**config.mk**
```make
export PLATFORM = ihp-sg13g2
export DESIGN_NAME = led_pattern_gen
export DESIGN_NICKNAME = d
export VERILOG_FILES = /design/src/rtl/led_pkg.sv /design/src/rtl/tick_prescaler.sv /design/src/rtl/led_pattern_gen.sv
export SDC_FILE = /design/constraint.sdc
export NUM_CORES = 1
export LEC_CHECK = 0
export BUFFER_PORTS_ARGS = -buffer_cell sg13g2_buf_2
export CORE_MARGIN = 22
export CORE_UTILIZATION = 55
export DETAILED_ROUTE_END_ITERATION = 8
export HOLD_SLACK_MARGIN = 0.1
export PLACE_DENSITY = 0.75
export SYNTH_ARGS = -nofsm -noshare
export SYNTH_HDL_FRONTEND = slang
export SYNTH_SLANG_ARGS = --single-unit
```
**constraint.sdc**
```tcl
create_clock -name CLK -period 2.2 [get_ports CLK]
set_clock_uncertainty 0.1 [all_clocks]
set_input_delay 0.33 -clock CLK [delete_from_list [all_inputs] [get_ports CLK]]
set_output_delay 0.33 -clock CLK [all_outputs]
set_load 0.03 [all_outputs]
```
**src/rtl/led_pkg.sv**
```systemverilog
// Shared types and constants for the LED pattern generator.
package led_pkg;

  typedef enum logic [1:0] {
    ROTATE_L = 2'd0,
    ROTATE_R = 2'd1,
    BOUNCE   = 2'd2,
    BINARY   = 2'd3
  } led_mode_t;

  typedef enum logic {
    DIR_UP   = 1'b0,
    DIR_DOWN = 1'b1
  } led_dir_t;

  localparam int unsigned CLK_FREQ_HZ = 32'd100000000;

endpackage

```
**src/rtl/tick_prescaler.sv**
```systemverilog
// Free-running step prescaler: counts 0..TICK_CYCLES-1 and strobes on the wrap edge.
module tick_prescaler
  import led_pkg::*;
#(
  parameter int unsigned TICK_CYCLES = 1
) (
  input  logic CLK,
  input  logic RST,
  input  logic clear,
  input  logic enable,
  output logic strobe
);

  localparam int unsigned CW = (TICK_CYCLES > 1) ? $clog2(TICK_CYCLES) : 1;
  localparam logic [CW-1:0] LAST = CW'(TICK_CYCLES - 1);

  logic [CW-1:0] cnt_q;
  logic [CW-1:0] cnt_d;

  // Next count: clear wins over counting, hold while disabled.
  always_comb begin
    cnt_d = cnt_q;
    if (clear) begin
      cnt_d = '0;
    end else if (enable) begin
      if (cnt_q == LAST) begin
        cnt_d = '0;
      end else begin
        cnt_d = cnt_q + CW'(1);
      end
    end else begin
      cnt_d = cnt_q;
    end
  end

  assign strobe = enable & ~clear & (cnt_q == LAST);

  // Count register.
  always_ff @(posedge CLK) begin
    if (RST) begin
      cnt_q <= '0;
    end else begin
      cnt_q <= cnt_d;
    end
  end

endmodule

```
**src/rtl/led_pattern_gen.sv**
```systemverilog
// LED pattern generator: rotate left/right, bounce and binary count, one step per prescaler wrap.
module led_pattern_gen
  import led_pkg::*;
#(
  parameter int unsigned N_LED       = 8,
  parameter int unsigned TICK_CYCLES = CLK_FREQ_HZ
) (
  input  logic             CLK,
  input  logic             RST,
  input  logic [1:0]       MODE,
  input  logic             PAUSE,
  output logic [N_LED-1:0] LED,
  output logic             TICK
);

  localparam int unsigned PW = $clog2(N_LED);
  localparam logic [PW-1:0] POS_LAST = PW'(N_LED - 1);
  localparam logic [N_LED-1:0] LED_FIRST = {{(N_LED-1){1'b0}}, 1'b1};

  function automatic logic [N_LED-1:0] onehot(input logic [PW-1:0] p);
    return LED_FIRST << p;
  endfunction

  led_mode_t        mode_in;
  logic             mode_change;
  logic             step;
  led_mode_t        mode_q, mode_d;
  led_dir_t         dir_q, dir_d;
  logic [PW-1:0]    pos_q, pos_d;
  logic [N_LED-1:0] cnt_q, cnt_d;
  logic [N_LED-1:0] led_q, led_d;
  logic             tick_q, tick_d;

  assign mode_in     = led_mode_t'(MODE);
  assign mode_change = (mode_in != mode_q);

  tick_prescaler #(
    .TICK_CYCLES(TICK_CYCLES)
  ) u_prescaler (
    .CLK   (CLK),
    .RST   (RST),
    .clear (mode_change),
    .enable(~PAUSE),
    .strobe(step)
  );

  // Next pattern state: mode change beats pause, pause beats step.
  always_comb begin
    mode_d = mode_in;
    dir_d  = dir_q;
    pos_d  = pos_q;
    cnt_d  = cnt_q;
    led_d  = led_q;
    tick_d = 1'b0;
    if (mode_change) begin
      dir_d = DIR_UP;
      pos_d = '0;
      cnt_d = '0;
      led_d = (mode_in == BINARY) ? {N_LED{1'b0}} : LED_FIRST;
    end else if (PAUSE) begin
      tick_d = 1'b0;
    end else if (step) begin
      tick_d = 1'b1;
      case (mode_q)
        ROTATE_L: pos_d = (pos_q == POS_LAST) ? '0 : pos_q + PW'(1);
        ROTATE_R: pos_d = (pos_q == '0) ? POS_LAST : pos_q - PW'(1);
        BOUNCE: begin
          // Turn around at the ends so each end LED shows only once per sweep.
          if (dir_q == DIR_UP) begin
            if (pos_q == POS_LAST) begin
              dir_d = DIR_DOWN;
              pos_d = pos_q - PW'(1);
            end else begin
              pos_d = pos_q + PW'(1);
            end
          end else begin
            if (pos_q == '0) begin
              dir_d = DIR_UP;
              pos_d = PW'(1);
            end else begin
              pos_d = pos_q - PW'(1);
            end
          end
        end
        BINARY:   cnt_d = cnt_q + LED_FIRST;
        default:  pos_d = pos_q;
      endcase
      led_d = (mode_q == BINARY) ? cnt_d : onehot(pos_d);
    end else begin
      tick_d = 1'b0;
    end
  end

  // Pattern state and output registers.
  always_ff @(posedge CLK) begin
    if (RST) begin
      mode_q <= ROTATE_L;
      dir_q  <= DIR_UP;
      pos_q  <= '0;
      cnt_q  <= '0;
      led_q  <= LED_FIRST;
      tick_q <= 1'b0;
    end else begin
      mode_q <= mode_d;
      dir_q  <= dir_d;
      pos_q  <= pos_d;
      cnt_q  <= cnt_d;
      led_q  <= led_d;
      tick_q <= tick_d;
    end
  end

  assign LED  = led_q;
  assign TICK = tick_q;

endmodule

```
**ihp-sg13g2_excerpts/config.mk**
```make
# Some lines of ihp-sg13g2/config.mk
# The design's config.mk overrides what is set with ?=.
export DONT_USE_CELLS += \
sg13g2_lgcp_1 \
sg13g2_sighold \
sg13g2_slgcp_1 \
sg13g2_dfrbp_2
export CORE_MARGIN ?= 17.5
export PLACE_DENSITY ?= 0.65
export MIN_ROUTING_LAYER    ?= Metal2
export MAX_ROUTING_LAYER    ?= Metal5
```
**ihp-sg13g2_excerpts/tech.lef**
```lef
# Some lines of ihp-sg13g2/lef/sg13g2_tech.lef
LAYER Metal1
  TYPE ROUTING ;
  DIRECTION HORIZONTAL ;
  PITCH 0.42 ;
  WIDTH 0.16 ;
END Metal1
LAYER Metal2
  TYPE ROUTING ;
  DIRECTION VERTICAL ;
  PITCH 0.48 ;
  WIDTH 0.20 ;
END Metal2
LAYER Metal3
  TYPE ROUTING ;
  DIRECTION HORIZONTAL ;
  PITCH 0.42 ;
  WIDTH 0.20 ;
END Metal3
LAYER Metal4
  TYPE ROUTING ;
  DIRECTION VERTICAL ;
  PITCH 0.48 ;
  WIDTH 0.20 ;
END Metal4
LAYER Metal5
  TYPE ROUTING ;
  DIRECTION HORIZONTAL ;
  PITCH 0.42 ;
  WIDTH 0.20 ;
END Metal5
# Some lines of ihp-sg13g2/lef/sg13g2_stdcell.lef
SITE CoreSite
  CLASS CORE ;
  SIZE 0.48 BY 3.78 ;
END CoreSite
```
**ihp-sg13g2_excerpts/setRC.tcl**
```tcl
# Some lines of ihp-sg13g2/setRC.tcl
# Resistance in kohm and capacitance in pF, per um of wire. Final timing uses extracted values instead.
set_layer_rc -layer Metal2 -resistance 2.53519E-03 -capacitance 1.69121E-04
set_layer_rc -layer Metal3 -resistance 1.54329E-03 -capacitance 1.82832E-04
set_layer_rc -layer Metal4 -resistance 6.31424E-04 -capacitance 1.66454E-04
set_layer_rc -layer Metal5 -resistance 6.84051E-04 -capacitance 8.57431E-05
set_wire_rc -signal -resistance 2.07259E-03 -capacitance 1.73072E-04
set_wire_rc -clock -resistance 2.48603E-03 -capacitance 1.44812E-04
```
**ihp-sg13g2_excerpts/cells.lib**
```liberty
/* An excerpt, not the whole library; the values are those that the flow read. It holds, for a
   selection of cell families, the type with the most instances after synthesis of the first run. It
   also covers part of the worst setup path after layout of the first run. Delay tables are given
   for some arcs of that path, cut to the rows and columns near its slews and loads. Where several
   tables fit an arc's edges, the slowest sets its delay; tables that set no delay on this path are
   left out. The other tables are samples, cut to their first index points. Other cells, attributes
   and tables are omitted. */
/* ihp-sg13g2/lib/sg13g2_stdcell_typ_1p20V_25C.lib */
library (sg13g2_stdcell_typ_1p20V_25C) {
  delay_model : table_lookup;
  capacitive_load_unit (1,pf);
  leakage_power_unit : "1pW";
  time_unit : "1ns";
  voltage_unit : "1V";
  input_threshold_pct_fall : 50;
  input_threshold_pct_rise : 50;
  nom_temperature : 25;
  nom_voltage : 1.2;
  output_threshold_pct_fall : 50;
  output_threshold_pct_rise : 50;
  slew_lower_threshold_pct_fall : 20;
  slew_lower_threshold_pct_rise : 20;
  slew_upper_threshold_pct_fall : 80;
  slew_upper_threshold_pct_rise : 80;
  operating_conditions (sg13g2_stdcell_typ_1p20V_25C) {
    process : 1;
    temperature : 25;
    voltage : 1.2;
  }
  power_lut_template (POWER_7x7ds1) {
    variable_1 : input_transition_time;
    variable_2 : total_output_net_capacitance;
  }
  lu_table_template (TIMING_DELAY_7x7ds1) {
    variable_1 : input_net_transition;
    variable_2 : total_output_net_capacitance;
  }
  power_lut_template (passive_POWER_7x1ds1) {
    variable_1 : input_transition_time;
  }
  cell (sg13g2_a221oi_1) {
    area : 14.5152;
    pin (Y) {
      direction : "output";
      function : "!((A1*A2)+(B1*B2)+C1)";
      timing () {
        related_pin : "A2";
        timing_sense : negative_unate;
        timing_type : combinational;
        when : "(A1 * B1 * !B2 * !C1)";
        cell_rise (TIMING_DELAY_7x7ds1) {
          index_1 ("0.0186, 0.0966, 0.174");
          index_2 ("0.001, 0.0234");
          values ( \
            "0.118621, 0.318279", \
            "0.148888, 0.349803", \
            "0.16945, 0.373222" \
          );
        }
      }
    }
    pin (A1) {
      direction : "input";
      capacitance : 0.00296655;
    }
    pin (A2) {
      direction : "input";
      capacitance : 0.00300247;
    }
    pin (B1) {
      direction : "input";
      capacitance : 0.00292453;
    }
    pin (B2) {
      direction : "input";
      capacitance : 0.00302059;
    }
    pin (C1) {
      direction : "input";
      capacitance : 0.0028559;
    }
  }
  cell (sg13g2_buf_1) {
    area : 7.2576;
    pin (X) {
      direction : "output";
      function : "A";
      timing () {
        related_pin : "A";
        timing_sense : positive_unate;
        timing_type : combinational;
        cell_fall (TIMING_DELAY_7x7ds1) {
          index_1 ("0.0186, 0.0966, 0.174");
          index_2 ("0.001, 0.0234, 0.039");
          values ( \
            "0.0526983, 0.107891, 0.142774", \
            "0.0854813, 0.142136, 0.177085", \
            "0.105421, 0.163464, 0.198522" \
          );
        }
      }
    }
    pin (A) {
      direction : "input";
      capacitance : 0.00226339;
    }
  }
  cell (sg13g2_dfrbpq_1) {
    area : 48.9888;
    cell_leakage_power : 510.516;
    pin (Q) {
      direction : "output";
      function : "IQ";
      timing () {
        related_pin : "CLK";
        timing_sense : non_unate;
        timing_type : rising_edge;
        cell_rise (TIMING_DELAY_7x7ds1) {
          index_1 ("0.0186, 0.0966");
          index_2 ("0.001, 0.0234");
          values ( \
            "0.156312, 0.221556", \
            "0.193883, 0.259702" \
          );
        }
      }
    }
    pin (CLK) {
      direction : "input";
      capacitance : 0.00276968;
      internal_power () {
        rise_power (passive_POWER_7x1ds1) {
          index_1 ("0.0186, 0.0966, 0.174");
          values ( \
            "0.0110468, 0.0106605, 0.0106869" \
          );
        }
      }
    }
    pin (D) {
      direction : "input";
      capacitance : 0.00141962;
    }
    pin (RESET_B) {
      direction : "input";
      capacitance : 0.00508666;
    }
    ff (IQ,IQN) {
      clear : "RESET_B'";
      clocked_on : "CLK";
      next_state : "D";
    }
  }
  cell (sg13g2_nand4_1) {
    area : 10.8864;
    pin (Y) {
      direction : "output";
      function : "!(A*B*C*D)";
      timing () {
        related_pin : "C";
        timing_sense : negative_unate;
        timing_type : combinational;
        cell_fall (TIMING_DELAY_7x7ds1) {
          index_1 ("0.0186, 0.0966, 0.174");
          index_2 ("0.001, 0.0234");
          values ( \
            "0.0791897, 0.257114", \
            "0.10484, 0.287102", \
            "0.122763, 0.31317" \
          );
        }
      }
    }
    pin (A) {
      direction : "input";
      capacitance : 0.00287103;
    }
    pin (B) {
      direction : "input";
      capacitance : 0.00301034;
    }
    pin (C) {
      direction : "input";
      capacitance : 0.00302907;
    }
    pin (D) {
      direction : "input";
      capacitance : 0.00299934;
    }
  }
  cell (sg13g2_nor2_1) {
    area : 7.2576;
    cell_leakage_power : 82.9235;
    pin (Y) {
      direction : "output";
      function : "!(A+B)";
      internal_power () {
        related_pin : "B";
        rise_power (POWER_7x7ds1) {
          index_1 ("0.0186, 0.0966");
          index_2 ("0.001, 0.0234, 0.039");
          values ( \
            "0.00214703, 0.00254861, 0.00255102", \
            "0.00206685, 0.00230515, 0.00233929" \
          );
        }
      }
    }
    pin (A) {
      direction : "input";
      capacitance : 0.00304068;
    }
    pin (B) {
      direction : "input";
      capacitance : 0.00291906;
    }
  }
  cell (sg13g2_or4_1) {
    area : 14.5152;
    pin (X) {
      direction : "output";
      function : "(A+B+C+D)";
      timing () {
        related_pin : "A";
        timing_sense : positive_unate;
        timing_type : combinational;
        cell_fall (TIMING_DELAY_7x7ds1) {
          index_1 ("0.0186, 0.0966, 0.174, 0.3294");
          index_2 ("0.001, 0.0234");
          values ( \
            "0.186325, 0.273292", \
            "0.21251, 0.299456", \
            "0.231399, 0.318971", \
            "0.259576, 0.349301" \
          );
        }
      }
      timing () {
        related_pin : "D";
        timing_sense : positive_unate;
        timing_type : combinational;
        cell_fall (TIMING_DELAY_7x7ds1) {
          index_1 ("0.0966, 0.174, 0.3294");
          index_2 ("0.0234, 0.039, 0.0648");
          values ( \
            "0.253652, 0.295168, 0.357419", \
            "0.278023, 0.319844, 0.382225", \
            "0.317814, 0.359922, 0.422907" \
          );
        }
      }
    }
    pin (A) {
      direction : "input";
      capacitance : 0.00258785;
    }
    pin (B) {
      direction : "input";
      capacitance : 0.00249715;
    }
    pin (C) {
      direction : "input";
      capacitance : 0.00246439;
    }
    pin (D) {
      direction : "input";
      capacitance : 0.00238229;
    }
  }
  cell (sg13g2_xnor2_1) {
    area : 14.5152;
    cell_leakage_power : 194.767;
    pin (Y) {
      direction : "output";
      function : "!(A^B)";
    }
    pin (A) {
      direction : "input";
      capacitance : 0.00562179;
    }
    pin (B) {
      direction : "input";
      capacitance : 0.00508831;
    }
  }
}
```
======== Use of the excerpt's cells after synthesis of the first run ========
instances and area
  cell                           number  total area (µm²)
  nor2_1                         53      384.7
  dfrbpq_1                       50      2449.4
  xnor2_1                        26      377.4
  nand4_1                        15      163.3
  buf_1                          15      108.9
  a221oi_1                       7       101.6
  or4_1                          2       29.0
  types not in the excerpt (24)  166     1652.7
  all cells                      334     5267.0

======== Worst setup path after layout of the first run, arc by arc ========
Extracted parasitics: loads include the wires, and delays are computed at the effective capacitance, not at the whole load.
start of the path
  path type ............................... register -> register
  clock arrival at the launching flip-flop .. 0.2318 ns
arcs
  cell      timing arc  edge in and out  input wire delay (ns)  slew at the input (ns)  load (pF)  arc delay (ns)  arrival at the output (ns)
  dfrbpq_1  CLK -> Q    rise -> rise     0.0000                 0.0521                  0.0158     0.2157          0.4474
  nand4_1   C -> Y      rise -> fall     0.0001                 0.0724                  0.0110     0.1780          0.6255
  or4_1     D -> X      fall -> fall     0.0001                 0.1554                  0.0237     0.2729          0.8984
  or4_1     A -> X      fall -> fall     0.0003                 0.1055                  0.0129     0.2608          1.1596
  buf_1     A -> X      fall -> fall     0.0001                 0.0739                  0.0261     0.1381          1.2978
  buf_1     A -> X      fall -> fall     0.0002                 0.0872                  0.0190     0.1268          1.4248
  buf_1     A -> X      fall -> fall     0.0002                 0.0680                  0.0236     0.1298          1.5548
  a221oi_1  A2 -> Y     fall -> rise     0.0003                 0.0794                  0.0037     0.1667          1.7218
end of the path
  arrival ................................. 1.7218 ns
  required time ........................... 2.1922 ns
  setup slack ............................. 0.4704 ns

==> metrics, run 1 <==
post-route ant nets 0; outcome completed; total of warnings raised by yosys 1; pwr dens roughly 280 nW/um^2; Leakage around 220 nW; CP Cell Sequence nand4_1 -> or4_1 -> or4_1 -> buf_1 -> buf_1 -> buf_1 -> a221oi_1; Seq cells post-synth 50; Max Fclk just under 0.6 GHz; RSZ-0062 raised after global routing no; WP data required between 2000 and 2500 ps; Mean Syn Cell Area 15.8 um^2; CP Class reg2reg; cell internal power dissipation 1.40 mW; clk root buf buf_4; routability cong. around 0.47; top cell type's share of synthesized area between 40% and 50%; Final Hold Viols 0; Layout area overhead 12.5%; Tcrit/Tclk final just under 80%; grt ovf 0; largest net degree at the start of global routing 9; drt initial violations 141; Post-CTS Resized 0; crit path launch type register; Post-DP HPWL 6100 um; DR vias between 2,000 and 2,500; # Max-Cap Violations 0; share of post-route cells with drive strength above 1 between 6 and 7%; Most common cell on crit path buf_1; postcts setup bufs 0; HP Class in2reg; max-slew violations 0; Remaining DRCs 0; largest fanout on the critical path 6; # hold bufs at CTS 0; Core Region approximately 9200 um^2; clock network power share 22.1%; Final setup viols 0; PortBufs 13; die area 20,100 um^2; io pins 14; vias in the first global route roughly 2,300; Sw Pwr 0.250 mW; Tap Count 0; Die W approximately 140 um; H-tree levels 3; critical path endpoint category register; Total GRT Usage approximately 5.6%; Worst EP arrival between 1500 and 2000 ps; insertion delay to the later sink of the worst-skew pair 230 ps; area leader, netlist dfrbpq_1; antenna violations before repair 0; dominant cells by area after synthesis dfrbpq_1 (47%), nor2_1 (7.3%), xnor2_1 (7.2%); Total Routed Length roughly 8000 um; fin crit period roughly 1700 ps; mapped cell area around 5300 um^2; commonest non-fill, non-tap cell in the layout nor2_1; CP max stage cell or4_1; clock sink count 50; max-fanout violation count 0; Max VDD drop 2.72 mV; combinational share of power 3.7%; Seq pwr share around three quarters; cell row count 25; first-pass GRT wire length roughly 13,000 um; vias per inst around 5.4; Final TNS setup 0 ps; setup ws final 470 ps; CP max stage delay between 200 and 300 ps; Nets approximately 420; Seq/Total Area, Yosys between 40% and 50%; commonest non-fill, non-tap cells in the layout nor2_1 (53), dfrbpq_1 (50), tiehi (50); Worst Hold Path Cells 2; die height around 140 um; clock-pin transition on the worst setup and hold timing paths roughly 50 ps; slew margin rel. a little under nine tenths; CTS tree done; Unique masters post-synth 31; Net Sw Frac ~15%; CTS Buffer Depth 2; Syn Inst Count about 330; Initial Util between 50% and 60%; Fill cells 490; Slew @ Worst Pin 371 ps; drt pass-1 iters 4; Reg2Reg Depth 7; CTS buffer count 9; # diodes 0; pre-CTS setup slack roughly 340 ps; drt wl/cell 18.8 um
==> state kept, by name, summed over array words and instances (netlist names) <==
name and flops:
LED 8, pos_q 3, dir_q 1, cnt_q 8, mode_q 2, u_prescaler.cnt_q 27
TICK 1
==> worst max-delay path, delay by kind of cell, from the launching register on <==
family	cells	cell delay, ps
buf+inv	3	400
compound gates	1	170
flops	1	220
simple gates	3	710
==> kinds of logic (layout without fill, tap and decap cells) <==
kind of cell / Yosys count / in the layout / synth area share, %
other: 1 / 50 / 0.138
multiplexers: 2 / 2 / 0.689
flip-flops: 50 / 50 / 46.5
AO/OA/AOI/OAI: 42 / 42 / 8.16
XOR/XNOR: 43 / 43 / 11.9
AND/OR/NAND/NOR: 160 / 160 / 27.8
buffers and inverters: 36 / 71 / 4.89
==> Yosys cell counts <==
cell      instances
nor2_1           53
dfrbpq_1         50
xnor2_1          26
nand2_1          18
inv_1            17
nor2b_1          17
xor2_1           17
a21oi_1          16
buf_1            15
nand4_1          15
o21ai_1          13
nor3_1           10
nand2b_1          8
nand3_1           8
a221oi_1          7
a22oi_1           6
or2_1             6
nor3_2            5
and2_1            4
nand3b_1          4
and3_1            3
nor4_1            3
buf_2             2
mux2_1            2
nor4_2            2
or4_1             2
and4_1            1
buf_4             1
buf_8             1
or3_1             1
tiehi             1
==> worst paths after layout <==
check                                     startpoint   endpoint  slack [ps]
worst min register to register                LED[1]     LED[1]         210
worst max register to register  u_prescaler.cnt_q[5]     LED[7]         470
worst min-delay path                             RST  mode_q[1]         140
worst max-delay path            u_prescaler.cnt_q[5]     LED[7]         470
==> layer usage <==
metal | wire, um | up-vias | GRT usage [%]
Metal1 | - | 1279 | -
Metal2 | 4350 | 967 | 14.3
Metal3 | 3430 | 26 | 8.76
Metal4 | 86 | 0 | 0
Metal5 | 0 | - | 0
==> stage by stage <==
stage	power (mW)	std cells	instance area (um^2)	utilization, %	hold slack [ps]
after CTS	1.66	418	5930	64.4	132
after floorplan	1.29	383	5620	-	185
after global routing	1.70	418	5930	64.4	125
final	1.66	418	5930	64.4	144
after global placement	1.31	403	5760	62.6	192
after detailed placement	1.31	403	5760	62.6	196
==> final cells by class <==
type                            count  area [um^2]  area share [%]
Multi-Input combinational cell    247         2550            43.1
Timing Repair Buffer               39          307            5.17
Clock buffer                        9          131            2.20
Sequential cell                    50         2450            41.3
Inverter                           17         92.5            1.56
Clock inverter                      6         32.7           0.551
Tie cell                           50          363            6.12
==> power by group through the flow <==
stage | combinational (mW) | clock [mW] | sequential, mW
4_1_cts | 0.0601 | 0.376 | 1.23
6_report | 0.0614 | 0.365 | 1.23
3_5_place_dp | 0.0598 | 0 | 1.25
5_1_grt | 0.0699 | 0.402 | 1.23
2_1_floorplan | 0.0435 | 0 | 1.25
3_3_place_gp | 0.0590 | 0 | 1.25
No activity file was read; power rests on OpenSTA's default activity.
==> run 2, diff against run 1 <==
Clock period 2.2 ns to 1.8 ns, I/O delays scaled along.
==> run 2 against run 1 <==
  * Power increased by 22%
  * Global-route usage barely moved
  * Sequential share of layout area is 0.24 points lower
  * First-iteration DRC count rose by 37%
  * Worst hold slack improved by 5.6 ps
  * Via count grew 3.1%
  * Flip-flop and latch count stayed put
  * Clock power is 19% higher
  * Sequential power up 22%
  * Core utilization is 0.37 points higher
  * Final cell count grew 0.72%
  * Critical path type unchanged
==> metrics, run 2 (synthesis results as in run 1) <==
outcome completed; Core Region a little over 9000 um^2; # Max-Cap Violations 0; Post-DP HPWL 6030 um; drt initial violations 193; Tcrit/Tclk final approximately 88%; pwr dens approximately 340 nW/um^2; CP max stage delay 240 ps; io pins 14; antenna violations before repair 0; # hold bufs at CTS 1; vias per inst between 5 and 6; Net Sw Frac 14.7%; largest fanout on the critical path 8; Die W between 100 and 150 um; Worst EP arrival between 1500 and 2000 ps; cell row count 25; Post-CTS Resized 0; routability cong. approximately 0.47; commonest non-fill, non-tap cells in the layout nor2_1 (53), dfrbpq_1 (50), tiehi (50); first-pass GRT wire length between 10,000 and 15,000 um; drt pass-1 iters 4; Max VDD drop between 4 and 5 mV; Nets 422; largest net degree at the start of global routing 9; insertion delay to the later sink of the worst-skew pair between 200 and 250 ps; Remaining DRCs 0; Fill cells 477; Multi-input gate area approximately 2600 um^2; critical path endpoint category register; vias in the first global route between 2,000 and 2,500; fin util between 60 and 70%; HP Class in2reg; Seq pwr share roughly 75%; PortBufs 13; max-slew violations 0; non-filler instance count after layout around 420; Final Hold Viols 0; clk root buf buf_4; die height between 100 and 150 um; flop2flop setup slack ~220 ps; CTS tree done; Final setup viols 0; share of post-route cells with drive strength above 1 7.36%; slew margin rel. a little under nine tenths; clock network power share 21.6%; RSZ-0062 raised after global routing no; postcts setup bufs 0; Largest Register u_prescaler.cnt_q; Total GRT Usage ~5.6%; Total Routed Length about 7800 um; Max Fclk 0.633 GHz; Initial Util roughly 57%; grt ovf 0; post-place instance area between 5000 and 6000 um^2; fin area roughly 6000 um^2; CTS Buffer Depth 2; Tap Count 0; Leakage 222 nW; crit path launch type register; # diodes 0; CTS buffer count 9; clock sink count 50; post-route ant nets 0; die area ~20,000 um^2; DR vias between 2,000 and 2,500; CP Class reg2reg; Sw Pwr roughly 0.3 mW; combinational share of power under 10%; DP Cell Count 405; CP max stage cell or4_1; Largest register FFs 27; commonest non-fill, non-tap cell in the layout nor2_1; fin crit period about 1600 ps; CP Cell Sequence nand4_1 -> or4_1 -> or4_1 -> buf_1 -> buf_1 -> a221oi_1; H-tree levels 3; Slew @ Worst Pin between 300 and 400 ps; WP data required about 1800 ps; FF+latch area 2450 um^2; Layout area overhead 13.2%; Final TNS setup 0 ps; max-fanout violation count 0; drt wl/cell roughly 19 um; cell internal power dissipation around 1.7 mW; clock-pin transition on the worst setup and hold timing paths roughly 50 ps
[run 2: changes by cell type in the layout (fill, tap and decap cells not counted), sizes merged]
cell / previous run / this run
buf: 48 / 50
dlygate4sd3: 0 / 1
[run 2: worst max-delay path: cells and delay by family (launching register included)]
kind / cells / cell delay (ps)
flops: 1 / 230
compound gates: 1 / 170
buf+inv: 2 / 340
simple gates: 3 / 610
[run 2: worst paths after layout]
check | endpoint | cells past startpoint | from
worst max-delay path | LED[7] | 6 | u_prescaler.cnt_q[3]
worst min-delay path | mode_q[1] | 2 | MODE[1]
worst max register to register | LED[7] | 6 | u_prescaler.cnt_q[3]
worst min register to register | LED[5] | 2 | LED[5]
[run 2: power groups by stage]
stage                     combinational (mW)  sequential (mW)  clock (mW)
final                                 0.0768             1.50       0.436
after floorplan                       0.0531             1.52           0
after global placement                0.0718             1.52           0
after global routing                  0.0867             1.50       0.488
after detailed placement              0.0734             1.52           0
after CTS                             0.0749             1.50       0.453
[run 2: layout make-up]
type | count | share of cell area [%]
inverters | 17 | 1.55
flip-flops and latches | 50 | 41.1
repair buffers | 42 | 5.72
clock buffers | 9 | 2.19
clock inverters | 6 | 0.548
multi-input cells | 247 | 42.8
tie cells | 50 | 6.09
[run 2: per-layer routing]
metal | global-route usage [%] | routed length, um
Metal2 | 14.2 | 4170
Metal3 | 8.97 | 3480
Metal4 | 0 | 146
Metal5 | 0 | 0
[run 2: metrics by stage]
step | setup WS, ps | hold WS [ps] | power (mW)
after floorplan | 230 | 185 | 1.58
final | 219 | 150 | 2.01
after global routing | 51.0 | 129 | 2.07
after global placement | 125 | 190 | 1.60
after detailed placement | 88.9 | 200 | 1.60
after CTS | 190 | 135 | 2.03
==> run 3, diff against run 2 <==
==> constraint.sdc (replaced) <==
create_clock -name CLK -period 1.8 [get_ports CLK]
set_clock_uncertainty 0.1 [all_clocks]
set_input_delay 0.09 -clock CLK [delete_from_list [all_inputs] [get_ports CLK]]
set_output_delay 0.09 -clock CLK [all_outputs]
set_load 0.03 [all_outputs]
==> run 3 against run 2 <==
  * Die area stayed put
  * Design area is 1.0% higher
  * Highest routed layer is now Metal5
  * Critical path type is now in2reg
  * Register-to-register slack worse by 80 ps
==> metrics, run 3 (synthesis results as in run 1) <==
RSZ-0062 raised after global routing no; commonest non-fill, non-tap cell in the layout nor2_1; Total Routed Length approximately 8000 um; CP Cell Sequence dlygate4sd3_1 -> buf_2 -> nand3b_1 -> or4_1 -> or4_1 -> buf_2 -> nor4_2 -> xnor2_1 -> nor2_1; flop2flop setup slack approximately 140 ps; Max VDD drop 10.8 mV; CP Class in2reg; largest fanout on the critical path 8; Remaining DRCs 0; Total GRT Usage about 5.9%; critical path endpoint category register; PortBufs 13; drt wl/cell 19.3 um; CP max stage cell dlygate4sd3_1; vias per inst approximately 5.6; clk root buf buf_4; commonest non-fill, non-tap cells in the layout nor2_1 (53), dfrbpq_1 (50), tiehi (50); share of post-route cells with drive strength above 1 under 10%; outcome completed; crit-path leading delay family simple AND/OR/NAND/NOR gates; # Max-Cap Violations 0; postcts setup bufs 0; R2R Path End cnt_q[6]; insertion delay to the later sink of the worst-skew pair 220 ps; CP max stage delay roughly 360 ps; drt initial violations ~150; Core Region slightly above 9000 um^2; grt ovf 0; Layout area overhead 14.3%; Nets about 430; antenna violations before repair 0; Largest register FFs 27; io pins 14; Worst EP arrival around 1700 ps; die area roughly 20,000 um^2; post-route ant nets 0; CTS tree done; # diodes 0; fin area approximately 6000 um^2; Final TNS setup 0 ps; hold endpoint LED[0]; CTS buffer count 9; Largest Register u_prescaler.cnt_q; Initial Util a little under three fifths; cell row count 25; post-place instance area roughly 5800 um^2; first-pass GRT wire length ~14,000 um; H-tree levels 3; max-slew violations 0; routability cong. 0.474; pwr dens 335 nW/um^2; Leakage ~210 nW; Tcrit/Tclk final ~96%; worst hold start MODE[0]; Reg2Reg Depth 7; largest net degree at the start of global routing 9; CTS Buffer Depth 2; fin util between 60% and 70%; WP data required around 1800 ps; FF-to-FF Start u_prescaler.cnt_q[4]; max-fanout violation count 0; die height between 100 and 150 um; Power Total about 2.0 mW; vias in the first global route 2,427; clock-pin transition on the worst setup and hold timing paths 50 ps; Crit path depth 9; Tap Count 0; slew margin rel. a little over four fifths; Final Hold Viols 0; Critical path buffers and inverters 3; Final setup viols 0; fin crit period 1720 ps; DR vias approximately 2,400; HP Class in2reg; drt pass-1 iters 4; Worst Hold Path Cells 4; Max Fclk 0.582 GHz; clock sink count 50; Slew @ Worst Pin slightly below 400 ps; Post-DP HPWL approximately 6300 um; Die W 142 um; crit path launch type primary input
==> run 3: area by class of cell <==
class                   instances  area (um^2)
clock inverters                 6         32.7
multi-input cells             247         2560
repair buffers                 45          390
clock buffers                   9          131
inverters                      17         92.5
tie cells                      50          363
flip-flops and latches         50         2450
fillers                       506         3190
==> run 3: worst max path at each step <==
stage | start | to | slack, ps
after detailed placement | u_prescaler.cnt_q[4] | cnt_q[6] | 140
after global routing | PAUSE | cnt_q[6] | 20
after CTS | PAUSE | u_prescaler.cnt_q[26] | 60
after floorplan | u_prescaler.cnt_q[1] | cnt_q[4] | 330
final | PAUSE | cnt_q[6] | 80
after global placement | u_prescaler.cnt_q[1] | u_prescaler.cnt_q[26] | 200
==> run 3: power by group <==
group | switching [mW] | internal [mW]
clock network | 0.241 | 0.194
registers | 0.00360 | 1.50
logic | 0.0521 | 0.0289
total | 0.296 | 1.72
==> run 3: repair_timing <==
action	in CTS	in global routing
setup endpoints to repair	0	2
gates resized for setup	0	1
hold buffers	4	0
hold endpoints to repair	5	0
==> run 3: layer usage <==
layer | up-vias | routed length [um] | GRT usage, %
Metal3 | 27 | 3540 | 9.22
Metal2 | 1044 | 4470 | 14.9
Metal4 | 2 | 139 | 0
Metal5 | - | 11 | 0
Metal1 | 1289 | - | -
==> run 3: tightest hold or removal path: cells and delay by family <==
family / cells / cell delay [ps]
AO/OA/AOI/OAI: 2 / 160
buffers and inverters: 1 / 100
AND/OR/NAND/NOR: 1 / 50
==> run 3: stage by stage <==
stage,hold WS [ps],setup WS (ps),instances
3_3_place_gp,141,197,405
5_1_grt,169,16.2,424
2_1_floorplan,42.8,329,383
3_5_place_dp,144,142,405
6_report,149,80.5,424
4_1_cts,124,59.5,424
